`config.mk`:
```
export PLATFORM = asap7
export DESIGN_NAME = idli_sqi_arb_m
export DESIGN_NICKNAME = d
export VERILOG_FILES = /design/src/rtl/idli_sqi_arb_m.sv
export SDC_FILE = /design/constraint.sdc
export NUM_CORES = 1
export LEC_CHECK = 0
export ABC_AREA = 1
export BUFFER_PORTS_ARGS = -buffer_cell BUFx3_ASAP7_75t_R
export CAP_MARGIN = 15
export CORE_AREA = 2.5 2.5 6.6 6.8
export CORNER = BC
export CTS_CLUSTER_DIAMETER = 25
export DETAILED_ROUTE_END_ITERATION = 8
export DIE_AREA = 0 0 9.1 9.3
export GPL_TIMING_DRIVEN = 0
export HOLD_SLACK_MARGIN = 2.0
export PLACE_DENSITY = 0.56
export SETUP_SLACK_MARGIN = 30.0
export SYNTH_ARGS = -nofsm -noshare
export SYNTH_HDL_FRONTEND = slang
export SYNTH_SLANG_ARGS = --single-unit
```
`constraint.sdc`:
```
# times in ps, capacitances in fF
create_clock -name i_arb_gck -period 280 [get_ports i_arb_gck]
set_input_delay 56 -clock i_arb_gck [delete_from_list [all_inputs] [get_ports i_arb_gck]]
set_output_delay 56 -clock i_arb_gck [all_outputs]
set_load 2 [all_outputs]
```
`src/rtl/idli_sqi_arb_m.sv`:
```
// Period-level arbiter for the shared SQI port: chooses fetch or load/store
// for each 4-cycle period and drives the SQI controller and address mux selects.
module idli_sqi_arb_m #(
    parameter int ADDR_PERIODS = 2
) (
    input  logic i_arb_gck,
    input  logic i_arb_rst,
    input  logic i_arb_ctr_last_cycle,
    input  logic i_arb_fetch_redirect,
    input  logic i_arb_mem_req,
    input  logic i_arb_mem_wr,
    output logic o_arb_sqi_redirect,
    output logic o_arb_sqi_rd,
    output logic o_arb_addr_sel,
    output logic o_arb_addr_phase,
    output logic o_arb_fetch_data,
    output logic o_arb_mem_data,
    output logic o_arb_mem_done,
    output logic o_arb_pc_inc
);

    typedef enum logic [1:0] {
        F_ADDR = 2'd0,
        F_DATA = 2'd1,
        M_ADDR = 2'd2,
        M_DATA = 2'd3
    } state_e;

    localparam logic [1:0] PCNT_LAST = 2'(ADDR_PERIODS - 1);

    state_e     state_q, state_d;
    logic [1:0] pcnt_q, pcnt_d;
    logic       wr_q, wr_d;

    always_comb begin
        state_d = state_q;
        pcnt_d  = pcnt_q;
        wr_d    = wr_q;
        if (i_arb_ctr_last_cycle) begin
            case (state_q)
                F_ADDR: begin
                    if (i_arb_fetch_redirect) begin
                        pcnt_d = 2'd0;
                    end else if (pcnt_q == PCNT_LAST) begin
                        state_d = F_DATA;
                        pcnt_d  = 2'd0;
                    end else begin
                        pcnt_d = pcnt_q + 2'd1;
                    end
                end
                F_DATA: begin
                    // A simultaneous redirect is absorbed: F_ADDR always follows M_DATA.
                    if (i_arb_mem_req) begin
                        state_d = M_ADDR;
                        wr_d    = i_arb_mem_wr;
                        pcnt_d  = 2'd0;
                    end else if (i_arb_fetch_redirect) begin
                        state_d = F_ADDR;
                        pcnt_d  = 2'd0;
                    end
                end
                M_ADDR: begin
                    if (pcnt_q == PCNT_LAST) begin
                        state_d = M_DATA;
                        pcnt_d  = 2'd0;
                    end else begin
                        pcnt_d = pcnt_q + 2'd1;
                    end
                end
                M_DATA: begin
                    state_d = F_ADDR;
                    pcnt_d  = 2'd0;
                end
                default: begin
                    state_d = F_ADDR;
                    pcnt_d  = 2'd0;
                end
            endcase
        end
    end

    always_ff @(posedge i_arb_gck) begin
        if (i_arb_rst) begin
            state_q <= F_ADDR;
            pcnt_q  <= 2'd0;
            wr_q    <= 1'b0;
        end else begin
            state_q <= state_d;
            pcnt_q  <= pcnt_d;
            wr_q    <= wr_d;
        end
    end

    // Moore decode of the registered state; only the two pulses see ctr_last_cycle.
    always_comb begin
        o_arb_sqi_redirect = 1'b0;
        o_arb_sqi_rd       = 1'b1;
        o_arb_addr_sel     = 1'b0;
        o_arb_addr_phase   = 1'b0;
        o_arb_fetch_data   = 1'b0;
        o_arb_mem_data     = 1'b0;
        o_arb_mem_done     = 1'b0;
        o_arb_pc_inc       = 1'b0;
        case (state_q)
            F_ADDR: begin
                o_arb_sqi_redirect = 1'b1;
                o_arb_addr_phase   = 1'b1;
            end
            F_DATA: begin
                o_arb_fetch_data = 1'b1;
                o_arb_pc_inc     = i_arb_ctr_last_cycle;
            end
            M_ADDR: begin
                o_arb_sqi_redirect = 1'b1;
                o_arb_sqi_rd       = ~wr_q;
                o_arb_addr_sel     = 1'b1;
                o_arb_addr_phase   = 1'b1;
            end
            M_DATA: begin
                o_arb_sqi_rd   = ~wr_q;
                o_arb_addr_sel = 1'b1;
                o_arb_mem_data = 1'b1;
                o_arb_mem_done = i_arb_ctr_last_cycle;
            end
            default: begin
                o_arb_sqi_redirect = 1'b1;
                o_arb_addr_phase   = 1'b1;
            end
        endcase
    end

endmodule
```
`asap7_excerpts/config.mk`:
```
# From asap7/config.mk (excerpt)
# A value set with ?= is a default, which the design's own settings replace.
export DONT_USE_CELLS          = *x1p*_ASAP7* *xp*_ASAP7*
export DONT_USE_CELLS          += SDF* ICG*
export IO_PLACER_H             ?= M4
export IO_PLACER_V             ?= M5
export MIN_ROUTING_LAYER       ?= M2
export MIN_CLK_ROUTING_LAYER   ?= M4
export MAX_ROUTING_LAYER       ?= M7
```
`asap7_excerpts/tech.lef`:
```
# From asap7/lef/asap7_tech_1x_201209.lef (excerpt)
LAYER M1
  TYPE ROUTING ;
  DIRECTION VERTICAL ;
  PITCH 0.036 ;
  WIDTH 0.018 ;
END M1
LAYER M2
  TYPE ROUTING ;
  DIRECTION HORIZONTAL ;
  WIDTH 0.018 ;
  PITCH 0.045 0.036 ;
END M2
LAYER M3
  TYPE ROUTING ;
  DIRECTION VERTICAL ;
  PITCH 0.036 ;
  WIDTH 0.018 ;
END M3
LAYER M4
  TYPE ROUTING ;
  DIRECTION HORIZONTAL ;
  PITCH 0.048 ;
  WIDTH 0.024 ;
END M4
LAYER M5
  TYPE ROUTING ;
  DIRECTION VERTICAL ;
  PITCH 0.048 ;
  WIDTH 0.024 ;
END M5
LAYER M6
  TYPE ROUTING ;
  DIRECTION HORIZONTAL ;
  PITCH 0.064 ;
  WIDTH 0.032 ;
END M6
LAYER M7
  TYPE ROUTING ;
  DIRECTION VERTICAL ;
  PITCH 0.064 ;
  WIDTH 0.032 ;
  TYPE ROUTING ;
  DIRECTION VERTICAL ;
END M7
# From asap7/lef/asap7sc7p5t_28_R_1x_220121a.lef (excerpt)
SITE asap7sc7p5t
  CLASS CORE ;
  SIZE 0.054 BY 0.270 ;
END asap7sc7p5t
```
`asap7_excerpts/setRC.tcl`:
```
# From asap7/setRC.tcl (excerpt)
# Resistance in kohm and capacitance in fF, per um of wire. Final timing uses extracted values instead.
set_layer_rc -layer M2 -resistance 4.62311E-02 -capacitance 1.84542E-01
set_layer_rc -layer M3 -resistance 3.63251E-02 -capacitance 1.53955E-01
set_layer_rc -layer M4 -resistance 2.03083E-02 -capacitance 1.89434E-01
set_layer_rc -layer M5 -resistance 1.93005E-02 -capacitance 1.71593E-01
set_layer_rc -layer M6 -resistance 1.18619E-02 -capacitance 1.76146E-01
set_layer_rc -layer M7 -resistance 1.25311E-02 -capacitance 1.47030E-01
set_wire_rc -signal -resistance 3.23151E-02 -capacitance 1.73323E-01
set_wire_rc -clock -resistance 5.13971E-02 -capacitance 1.44549E-01
```
`asap7_excerpts/cells.lib`:
```
/* Parts of the Liberty data used for synthesis and timing (excerpt, values as in the source).
   Cells: for some kinds of gate, the type with the most instances after synthesis of the first run.
   Some cells of the worst setup path after synthesis of the first run are included. Some of that
   path's arcs have their delay table, with only the index points near the path's slews and loads.
   All files have the units and conditions of the first. Other cells, attributes and tables are
   omitted. */
/* asap7/lib/NLDM/asap7sc7p5t_AO_RVT_FF_nldm_211120.lib.gz */
library (asap7sc7p5t_AO_RVT_FF_nldm_211120) {
  delay_model : table_lookup;
  capacitive_load_unit (1,ff);
  leakage_power_unit : "1pW";
  time_unit : "1ps";
  voltage_unit : "1V";
  nom_temperature : 0;
  nom_voltage : 0.77;
  operating_conditions (PVT_0P77V_0C) {
    process : 1;
    temperature : 0;
    voltage : 0.77;
  }
  cell (AOI21x1_ASAP7_75t_R) {
    area : 0.11664;
    leakage_power () {
      value : 80.7926;
    }
    pin (Y) {
      direction : output;
      function : "(!A1 * !B) + (!A2 * !B)";
    }
    pin (A1) {
      direction : input;
      capacitance : 1.23979;
    }
    pin (A2) {
      direction : input;
      capacitance : 1.08977;
    }
    pin (B) {
      direction : input;
      capacitance : 1.24162;
    }
  }
}
/* asap7/lib/NLDM/asap7sc7p5t_INVBUF_RVT_FF_nldm_220122.lib.gz */
library (asap7sc7p5t_INVBUF_RVT_FF_nldm_211120) {
  lu_table_template (delay_template_7x7_x1) {
    variable_1 : input_net_transition;
    variable_2 : total_output_net_capacitance;
  }
  cell (BUFx6f_ASAP7_75t_R) {
    area : 0.1458;
    pin (Y) {
      direction : output;
      function : "A";
      timing () {
        related_pin : "A";
        timing_sense : positive_unate;
        timing_type : combinational;
        cell_rise (delay_template_7x7_x1) {
          index_1 ("10, 20, 40");
          index_2 ("5.76, 11.52, 23.04");
          values ( \
            "14.4453, 17.3573, 22.7503", \
            "17.0001, 19.9247, 25.3504", \
            "20.5212, 23.5191, 28.9429" \
          );
        }
      }
    }
    pin (A) {
      direction : input;
      capacitance : 1.33316;
    }
  }
  cell (INVx1_ASAP7_75t_R) {
    area : 0.04374;
    leakage_power () {
      value : 32.6162;
    }
    pin (Y) {
      direction : output;
      function : "!A";
    }
    pin (A) {
      direction : input;
      capacitance : 0.683716;
    }
  }
}
/* asap7/lib/NLDM/asap7sc7p5t_OA_RVT_FF_nldm_211120.lib.gz */
library (asap7sc7p5t_OA_RVT_FF_nldm_211120) {
  cell (OAI21x1_ASAP7_75t_R) {
    area : 0.11664;
    leakage_power () {
      value : 91.5746;
    }
    pin (Y) {
      direction : output;
      function : "(!A1 * !A2) + (!B)";
    }
    pin (A1) {
      direction : input;
      capacitance : 1.23921;
    }
    pin (A2) {
      direction : input;
      capacitance : 1.07892;
    }
    pin (B) {
      direction : input;
      capacitance : 1.37889;
    }
  }
}
/* asap7/lib/NLDM/asap7sc7p5t_SIMPLE_RVT_FF_nldm_211120.lib.gz */
library (asap7sc7p5t_SIMPLE_RVT_FF_nldm_250407) {
  lu_table_template (delay_template_7x7) {
    variable_1 : input_net_transition;
    variable_2 : total_output_net_capacitance;
  }
  cell (AND2x2_ASAP7_75t_R) {
    area : 0.08748;
    pin (Y) {
      direction : output;
      function : "(A * B)";
      timing () {
        related_pin : "A";
        timing_sense : positive_unate;
        timing_type : combinational;
        cell_fall (delay_template_7x7) {
          index_1 ("20, 40");
          index_2 ("1.44, 2.88, 5.76");
          values ( \
            "19.8157, 22.0731, 25.917", \
            "25.0816, 27.4386, 31.3662" \
          );
        }
      }
    }
    pin (A) {
      direction : input;
      capacitance : 0.565527;
    }
    pin (B) {
      direction : input;
      capacitance : 0.577011;
    }
  }
  cell (NOR2x1_ASAP7_75t_R) {
    area : 0.08748;
    pin (Y) {
      direction : output;
      function : "(!A * !B)";
      timing () {
        related_pin : "A";
        timing_sense : negative_unate;
        timing_type : combinational;
        cell_fall (delay_template_7x7) {
          index_1 ("10, 20");
          index_2 ("0.72, 1.44, 2.88, 5.76");
          values ( \
            "8.47459, 10.2766, 13.7406, 20.5226", \
            "10.7685, 13.0528, 16.8839, 23.7075" \
          );
        }
      }
    }
    pin (A) {
      direction : input;
      capacitance : 1.08944;
    }
    pin (B) {
      direction : input;
      capacitance : 1.10419;
    }
  }
}
/* asap7/lib/NLDM/asap7sc7p5t_SEQ_RVT_FF_nldm_220123.lib */
library (asap7sc7p5t_SEQ_RVT_FF_nldm_220123) {
  lu_table_template (delay_template_7x7) {
    variable_1 : input_net_transition;
    variable_2 : total_output_net_capacitance;
  }
  cell (DFFHQNx1_ASAP7_75t_R) {
    area : 0.2916;
    leakage_power () {
      value : 150.698;
    }
    pin (QN) {
      direction : output;
      function : "IQN";
      timing () {
        related_pin : "CLK";
        timing_sense : non_unate;
        timing_type : rising_edge;
        cell_rise (delay_template_7x7) {
          index_1 ("5, 10, 20");
          index_2 ("1.44, 2.88, 5.76, 11.52");
          values ( \
            "37.0862, 42.5329, 51.6495, 67.6078", \
            "38.6193, 44.0722, 53.2093, 69.1807", \
            "41.225, 46.6707, 55.7888, 71.7458" \
          );
        }
      }
    }
    pin (CLK) {
      direction : input;
      capacitance : 0.52201;
    }
    pin (D) {
      direction : input;
      capacitance : 0.62135;
    }
    ff (IQN,IQNN) {
      clocked_on : "CLK";
      next_state : "!D";
    }
  }
}
```
==> Cells and area after synthesis of the first run, for the excerpt's cell types <==
{ "synth_cells_by_type": {"columns": ["lib_cell", "count", "total_area_um2"], "rows": [
  ["INVx1", 7, 0.306],
  ["DFFHQNx1", 5, 1.458],
  ["AOI21x1", 5, 0.583],
  ["OAI21x1", 5, 0.583],
  ["NOR2x1", 4, 0.350],
  ["BUFx6f", 1, 0.146],
  ["AND2x2", 1, 0.087],
  ["other types (11)", 17, 1.866],
  ["total", 45, 5.380]
]} }

==> Worst setup path after synthesis of the first run, arc by arc <==
No wires, ideal clock.
{ "synth_path_start": {"path_kind": "flip-flop to output port", "launch_clock_arrival_ps": 0.0} }
{ "synth_path_arcs": {"columns": ["lib_cell", "arc", "edge_in_out", "input_transition_ps", "load_cap_fF", "arc_delay_ps", "t_out_ps"], "rows": [
  ["DFFHQNx1", "CLK to QN", "rise to rise", 0.0, 3.91, 44.2, 44.2],
  ["BUFx6f", "A to Y", "rise to rise", 31.7, 10.03, 21.2, 65.5],
  ["NOR2x1", "A to Y", "rise to fall", 14.0, 2.55, 14.2, 79.7],
  ["AND2x2", "A to Y", "fall to fall", 23.5, 2.00, 21.6, 101.3]
]} }
{ "synth_path_end": {"t_arrival_ps": 101.3, "t_required_ps": 224.0, "path_slack_ps": 122.7} }

==> metrics.md, run 1 <==
| Metric | Value |
|---|---|
| M3 Resource Use GR | 0.0254 |
| Layout cell share with drive strength beyond 1 | 0.452 |
| N_diodes | 0 |
| Worst slew pin tran | 53.2 ps |
| # setup viols final | 0 |
| Final Cycle Share | 0.703 |
| First-pass iteration count of the detailed router | 2 |
| Clock Skew | 0.969 ps |
| Die height | 9.30 um |
| MaxCap Viol Count | 0 |
| Vias | 395 |
| TritonCTS Buffers | 3 |
| H-tree levels | 1 |
| Final hold violation count | 0 |
| Synth Area per Inst | 0.120 um2 |
| M4 WL | 15 um |
| Clk buf depth | 2 |
| Most Crowded Layer GR | M2 |
| Hold Path Class | in2reg |
| # DRC | 0 |
| Pin count of the biggest net entering global routing | 8 |
| Post-Route Setup TNS | 0 ps |
| Commonest non-fill, non-tap cell in the layout | BUFx3 |
| CP endpoint kind | primary output |
| Inst Count DP | 88 |
| Fin. max-slew vios | 0 |
| Pleak | 4.90 nW |
| Crit path launch type | flop |
| WL/cell | 1.20 um |
| Sequential area share after synthesis | 0.271 |
| Unique masters post-synth | 18 |
| Compound-Gate Fraction of Synth Area | 0.268 |
| Post-CTS Resized | 0 |
| Initial core utilization | 0.328 |
| Slew headroom | 0.834 |
| Simple-gate share of the synthesized area | 0.331 |
| Post-route ant nets | 0 |
| Post-DP HPWL | 101 um |
| CTS sink cnt | 5 |
| Register area | 1.46 um2 |
| Largest family of logic cells by synthesized area | simple AND/OR/NAND/NOR gates |
| Vias in the first global route | 387 |
| IO buf count | 13 |
| Root Driver | BUFx2 |
| Syn nets | 51 |
| Rows | 15 |
| Post-synthesis xor/xnor area fraction | 0 |
| Post-CTS setup buffer count | 0 |
| Synth top area share | 0.271 |
| Worst path required time | 224 ps |
| Routability cong. | 0.438 |
| Vias/cell | 4.29 |
| Non-Filler Instances | 92 |
| Pwr dens | 10500 nW/um2 |
| Routed wl M3 | 42 um |
| Leading area contributor after synthesis | DFFHQNx1 |
| WL final | 110 um |
| Crit-path max FO | 7 |
| GRT Overall Usage | 0.0175 |
| Post-synthesis adder-cell area fraction | 0 |
| IO Count | 14 |
| Die Area | 84.6 um2 |
| Status | finished clean |
| First-pass GRT wire length | 173 um |
| Commonest cells after routing, fill and taps aside | 13 x BUFx3, 7 x INVx1 |
| Core Box Area | 16.4 um2 |
| Nets | 69 |
| Cts hold-fix bufs | 0 |
| TritonCTS clock tree | built |
| Multi-input gate area | 3.22 um2 |
| Fmax | 5080 MHz |
| Syn-to-layout area delta | 42.8% |
| # fillers | 92 |
| #FFs+latches synth | 5 |
| Grt ovf | 0 |
| Mapped cell area | 5.38 um2 |
| Synth Instances | 45 |
| Worst EP arrival | 141 ps |
| M2 usage | 0.0328 |
| Die width | 9.10 um |
| DR iter-0 viols | 5 |
| CTS clk-pin slew, worst paths | 9 ps |
| M2 wire length | 40 um |
| Unrepaired setup endpoints after global routing | no |
| Clock Latency Late Sink | 26 ps |
| Post-layout min period | 197 ps |
| YS warnings | 1 |
| Top cells by area, synth | DFFHQNx1 27%, AOI21x1 11%, OAI21x1 11%, NOR2x2 8.1%, NOR2x1 6.5% |
| Critical path type | reg2out |
| VDD IR max | 2.38 mV |
| GR Util M4 | 0.00943 |
cell type report:
type,count,share of cell area
plain buffers,2,0.0285
multi-input cells,29,0.419
well taps,30,0.114
inverters,9,0.0626
flip-flops and latches,5,0.190
clock buffers,4,0.0380
repair buffers,13,0.148
worst max-delay path, cell delays in order, from the launching register on:
cell	delay (ps)
DFFHQNx1	43
BUFx6f	20
INVx5	7
NAND2x2	12
NOR2x2	13
BUFx3	16
synthesized netlist by cell type (all sizes together):
library cell	n
AO21	2
OA21	1
INV	9
NAND2	4
BUF	2
NAND3	2
AOI21	5
OAI21	5
AND2	1
OR2	1
DFFHQN	5
AND3	1
NOR2	7
registers in the layout (all words and copies together), names as in the netlist:
name / cells
state_q: 2
pcnt_q: 2
wr_q: 1
per-layer routing:
layer,up-vias,part of all wire
M3,19,0.38
M5,0,0.10
M6,0,0
M4,9,0.14
M1,173,-
M7,-,0
M2,194,0.36
cell families after synthesis:
logic type             after synthesis
DFF                                  5
and+or+nand+nor                     16
buffers and inverters               11
AOI/OAI and AO/OA                   13
stage by stage:
step                cell area, um2  power (W)  utilization  hold WS [ps]  setup slack, ps
floorplan                     5.38  0.0000452            -          39.8              123
global placement              7.39  0.0000517        0.451          41.0              111
detailed placement            7.39  0.0000516        0.451          41.2              112
CTS                           7.68  0.0000818        0.468          36.5             82.4
global route                  7.68  0.0000835        0.468          37.0             78.5
finish                        7.68  0.0000809        0.468          37.0             83.1
power by group:
part	total [W]	internal, W	switching, W
logic	0.0000210	0.00000912	0.0000119
registers	0.0000297	0.0000285	0.00000116
clock network	0.0000303	0.0000187	0.0000115
path summary, 6_finish.rpt:
check	start	depth (start not counted)	slack [ps]	to
worst max-delay path	state_q[0]	5	83	o_arb_pc_inc
worst min-delay path	i_arb_rst	2	37	wr_q
worst min register to register	pcnt_q[1]	1	41	pcnt_q[1]
worst max register to register	state_q[0]	6	140	state_q[0]
No activity file was read; power rests on OpenSTA's default activity.
==> run 2, diff against run 1 <==
==> constraint.sdc (replaced) <==
# times in ps, capacitances in fF
create_clock -name i_arb_gck -period 200 [get_ports i_arb_gck]
set_input_delay 40 -clock i_arb_gck [delete_from_list [all_inputs] [get_ports i_arb_gck]]
set_output_delay 40 -clock i_arb_gck [all_outputs]
set_load 2 [all_outputs]
==> metrics.md, run 2 (synthesis gave the netlist of run 1 again) <==
| Metric | Value |
|---|---|
| Register area | 1.47 um2 (+1.0%) |
| Die Area | 84.6 um2 (unchanged) |
| Final Cycle Share | 0.832 |
| Worst EP arrival | 126 ps (-14 ps) |
| Buffer and inverter count on the worst path | 3 (unchanged) |
| Clock Skew | 0.914 ps (-0.0554 ps) |
| Placed inst area | 7.39 um2 (unchanged) |
| Die height | 9.30 um (unchanged) |
| Post-route ant nets | 0 (unchanged) |
| Inst Count DP | 88 (unchanged) |
| GRT Overall Usage | 0.0181 (+0.000665) |
| First-pass GRT wire length | 179 um (+3.5%) |
| Commonest non-fill, non-tap cell in the layout | BUFx3 |
| TritonCTS clock tree | built |
| # setup viols final | 0 (unchanged) |
| First-pass iteration count of the detailed router | 2 (unchanged) |
| Routability cong. | 0.438 (unchanged) |
| Fmax | 6010 MHz |
| Hold Path Class | in2reg |
| Initial core utilization | 0.328 (unchanged) |
| # fillers | 92 (unchanged) |
| Status | finished clean |
| Non-Filler Instances | 97 (+5.4%) |
| Layout cell share with drive strength beyond 1 | 0.507 (+0.0558) |
| CP Cell Sequence | BUFx6f > INVx5 > NAND2x2 > NOR2x2 > BUFx3 |
| Clk buf depth | 2 (unchanged) |
| Grt ovf | 0 (unchanged) |
| CP endpoint kind | primary output |
| Fin. max-slew vios | 0 (unchanged) |
| CTS sink cnt | 5 (unchanged) |
| Syn-to-layout area delta | 51.2% |
| Post-DP HPWL | 101 um (unchanged) |
| Post-layout min period | 166 ps |
| Delay-heaviest family, CP | flip-flops |
| Multi-input gate area | 3.22 um2 (unchanged) |
| Vias/cell | 4.24 (-1.3%) |
| Cts hold-fix bufs | 0 (unchanged) |
| Post-Route Setup TNS | 0 ps (unchanged) |
| VDD IR max | 3.49 mV (+46%) |
| Vias | 411 (+4.1%) |
| Unrepaired setup endpoints after global routing | yes |
| WL final | 114 um (+3.6%) |
| CTS clk-pin slew, worst paths | 9 ps (about the same) |
| Crit-path slowest cell | DFFHQNx1 |
| Final hold violation count | 0 (unchanged) |
| Commonest cells after routing, fill and taps aside | 18 x BUFx3, 7 x INVx1, 5 x AOI21x1, 5 x OAI21x1, 5 x BUFx2 |
| Slew headroom | 0.891 (+0.0571) |
| Critical path type | reg2out |
| CP peak stage delay | 41 ps (-2 ps) |
| Pwr dens | 14400 nW/um2 (+36%) |
| Rows | 15 (unchanged) |
| N_diodes | 0 (unchanged) |
| Die width | 9.10 um (unchanged) |
| Crit-path max FO | 4 (-3) |
| WL/cell | 1.18 um (-1.7%) |
| TritonCTS Buffers | 3 (unchanged) |
| Crit path launch type | flop |
| Nets | 74 (+7.2%) |
| Worst slew pin tran | 34.9 ps (-18.3 ps) |
| Core Box Area | 16.4 um2 (unchanged) |
| DR iter-0 viols | 5 (unchanged) |
| Regs by FF count | pcnt_q x2, state_q x2, wr_q x1 |
| IO Count | 14 (unchanged) |
| Clock Latency Late Sink | 26 ps (about the same) |
| Worst path required time | 160 ps (-64 ps) |
| Vias in the first global route | 414 (+7.0%) |
| Pin count of the biggest net entering global routing | 6 (-2) |
| Root Driver | BUFx2 |
| Pleak | 5.59 nW (+14%) |
| IO buf count | 13 (unchanged) |
| H-tree levels | 1 (unchanged) |
| MaxCap Viol Count | 0 (unchanged) |
| # DRC | 0 (unchanged) |
| Post-route cell area | 8.14 um2 (+5.9%) |
[run 2: cell types whose count changed in the layout (fill, tap and decap cells not counted), sizes merged]
cell / delta
BUF: +5
[run 2: per-stage QoR]
stage	hold WS, ps	utilization	setup slack [ps]	total power (W)
after floorplan	34.7	-	56.3	0.0000633
after global placement	41.0	0.451	48.3	0.0000723
after detailed placement	41.2	0.451	48.7	0.0000722
after CTS	20.5	0.496	32.7	0.000118
after global routing	21.2	0.496	29.1	0.000121
final	21.2	0.496	33.6	0.000117
[run 2: power by group]
| group | internal [W] | switching (W) | leakage [nW] |
|---|---|---|---|
| combinational | 0.0000156 | 0.0000175 | 4.55 |
| clock | 0.0000262 | 0.0000160 | 0.174 |
| sequential | 0.0000399 | 0.00000151 | 0.865 |
[run 2: worst paths after layout]
| kind | startpoint | end | slack [ps] | depth (start not counted) |
|---|---|---|---|---|
| max | state_q[0] | o_arb_pc_inc | 34 | 5 |
| min | i_arb_rst | wr_q | 21 | 2 |
| max reg2reg | state_q[0] | state_q[0] | 56 | 7 |
| min reg2reg | pcnt_q[1] | pcnt_q[1] | 41 | 1 |
[run 2: what timing repair did]
action,CTS,global route
resized for setup,1,0
endpoints found under the setup margin,2,2
pin swaps,0,0
setup buffers,5,0
[run 2: cell type report]
| class | count | area share |
|---|---|---|
| inverters | 9 | 0.0591 |
| clock buffers | 4 | 0.0358 |
| plain buffers | 2 | 0.0269 |
| repair buffers | 18 | 0.194 |
| flip-flops and latches | 5 | 0.181 |
| well taps | 30 | 0.108 |
| multi-input cells | 29 | 0.396 |
[run 2: routing by layer]
layer | wire length (um) | track usage | up-vias
M7 | 0 | 0 | -
M6 | 0 | 0 | 0
M5 | 11 | 0.0201 | 0
M4 | 15 | 0.00943 | 9
M3 | 45 | 0.0286 | 19
M2 | 41 | 0.0328 | 200
M1 | - | - | 183
==> run 3, diff against run 2 <==
==> constraint.sdc (replaced) <==
# times in ps, capacitances in fF
create_clock -name i_arb_gck -period 165 [get_ports i_arb_gck]
set_input_delay 33 -clock i_arb_gck [delete_from_list [all_inputs] [get_ports i_arb_gck]]
set_output_delay 33 -clock i_arb_gck [all_outputs]
set_load 2 [all_outputs]
==> metrics.md, run 3 (synthesis gave the netlist of run 1 again) <==
| Metric | Value |
|---|---|
| Status | finished clean |
| Layout cell share with drive strength beyond 1 | 0.549 (+0.0418) |
| Routability cong. | 0.442 (+1.1%) |
| Die width | 9.10 um (unchanged) |
| Hold Slack | 14.6 ps (-6.63 ps) |
| Final Util | 0.532 (+0.0356) |
| Worst path required time | 132 ps (-28 ps) |
| Post-route cell area | 8.72 um2 (+7.2%) |
| Post-layout min period | 162 ps |
| Die Area | 84.6 um2 (unchanged) |
| N_diodes | 0 (unchanged) |
| Clock Latency Late Sink | 26 ps (about the same) |
| Crit path launch type | flop |
| Regs by FF count | pcnt_q x2, state_q x2, wr_q x1 |
| IO buf count | 13 (unchanged) |
| R2R setup slack | 9 ps (-46 ps) |
| Vias | 438 (+6.6%) |
| WL/cell | 1.20 um (+1.9%) |
| Core Box Area | 16.4 um2 (unchanged) |
| Fin. max-slew vios | 0 (unchanged) |
| Final Cycle Share | 0.981 |
| Clk buf depth | 2 (unchanged) |
| # setup viols final | 0 (unchanged) |
| VDD IR max | 3.84 mV (+10%) |
| Slew headroom | 0.882 (-0.00853) |
| First-pass iteration count of the detailed router | 2 (unchanged) |
| Placed inst area | 7.39 um2 (unchanged) |
| TritonCTS Buffers | 3 (unchanged) |
| Vias in the first global route | 427 (+3.1%) |
| CTS clk-pin slew, worst paths | 9 ps (about the same) |
| MaxCap Viol Count | 0 (unchanged) |
| Crit-path max FO | 4 (unchanged) |
| Worst EP arrival | 129 ps (+3 ps) |
| Post-Route Setup TNS | 0 ps (unchanged) |
| CP Cell Sequence | BUFx6f > BUFx3 > NOR2x2 > BUFx3 |
| Unrepaired setup endpoints after global routing | yes |
| Nets | 78 (+5.4%) |
| WL final | 121 um (+6.1%) |
| Pin count of the biggest net entering global routing | 6 (unchanged) |
| Post-DP HPWL | 96.1 um (-4.7%) |
| Clock Skew | 1.21 ps (+0.295 ps) |
| Delay-heaviest family, CP | buffers and inverters |
| Die height | 9.30 um (unchanged) |
| GRT Overall Usage | 0.0179 (-0.000248) |
| Initial core utilization | 0.328 (unchanged) |
| CP peak stage delay | 43 ps (+2 ps) |
| Post-route ant nets | 0 (unchanged) |
| TritonCTS clock tree | built |
| Rows | 15 (unchanged) |
| # DRC | 0 (unchanged) |
| Final hold violation count | 0 (unchanged) |
| Crit-path slowest cell | DFFHQNx1 |
| Pwr dens | 16500 nW/um2 (+15%) |
| Hold Path Class | in2reg |
| Worst slew pin tran | 37.6 ps (+2.73 ps) |
| Commonest cells after routing, fill and taps aside | 19 x BUFx3, 7 x INVx1, 5 x AOI21x1, 5 x OAI21x1, 5 x BUFx2 |
| Root Driver | BUFx2 |
| Critical path type | reg2out |
| Pleak | 6.42 nW (+15%) |
| # fillers | 92 (unchanged) |
| Vias/cell | 4.34 (+2.3%) |
| Fmax | 6180 MHz |
| Grt ovf | 0 (unchanged) |
| Commonest non-fill, non-tap cell in the layout | BUFx3 |
| CP endpoint kind | primary output |
| H-tree levels | 1 (unchanged) |
| Syn-to-layout area delta | 62.1% |
| Buffer and inverter count on the worst path | 3 (unchanged) |
| CTS sink cnt | 5 (unchanged) |
| First-pass GRT wire length | 181 um (+1.1%) |
| IO Count | 14 (unchanged) |
| DR iter-0 viols | 8 (+3) |
| Most used cell, CP | BUFx3 |
run 3: cell type report:
type	instances	area [um2]	share of cell area
Multi-Input combinational cell	29	3.28	0.376
Timing Repair Buffer	22	2.10	0.241
Sequential cell	5	1.47	0.169
Tap cell	30	0.875	0.100
Inverter	9	0.481	0.0552
Clock buffer	4	0.292	0.0334
Buffer	2	0.219	0.0251
run 3: where the power goes:
part | total, W | internal [W] | switching (W)
Combinational | 0.0000433 | 0.0000212 | 0.0000221
Clock | 0.0000504 | 0.0000317 | 0.0000187
Sequential | 0.0000504 | 0.0000484 | 0.00000198
run 3: metal layers:
layer  share of wire  vias to the layer above  wire [um]  track usage
M1                 -                      191          -            -
M2              0.33                      219         40       0.0306
M6                 0                        0          0            0
M5             0.074                        0          9       0.0172
M7                 0                        -          0            0
M3              0.48                       21         58       0.0332
M4             0.099                        7         12      0.00695
run 3: worst paths after layout:
check	end	depth (start not counted)	startpoint
worst max register to register	state_q[0]	8	state_q[0]
worst min-delay path	wr_q	2	i_arb_rst
worst min register to register	pcnt_q[1]	1	pcnt_q[1]
worst max-delay path	o_arb_fetch_data	4	state_q[0]
run 3: through the flow:
stage / setup WS [ps] / instances / total power [W]
3_3_place_gp: 20.6 / 88 / 0.0000876
2_1_floorplan: 21.8 / 45 / 0.0000767
4_1_cts: 2.79 / 99 / 0.000143
3_5_place_dp: 21.2 / 88 / 0.0000875
5_1_grt: -0.596 / 101 / 0.000148
6_report: 3.06 / 101 / 0.000144
run 3: what timing repair did:
item / 4_1_cts / 5_1_grt
endpoints found under the setup margin: 9 / 12
hold buffers: 0 / 0
pin swaps: 4 / 3
setup buffers: 7 / 2
gates resized for setup: 3 / 2
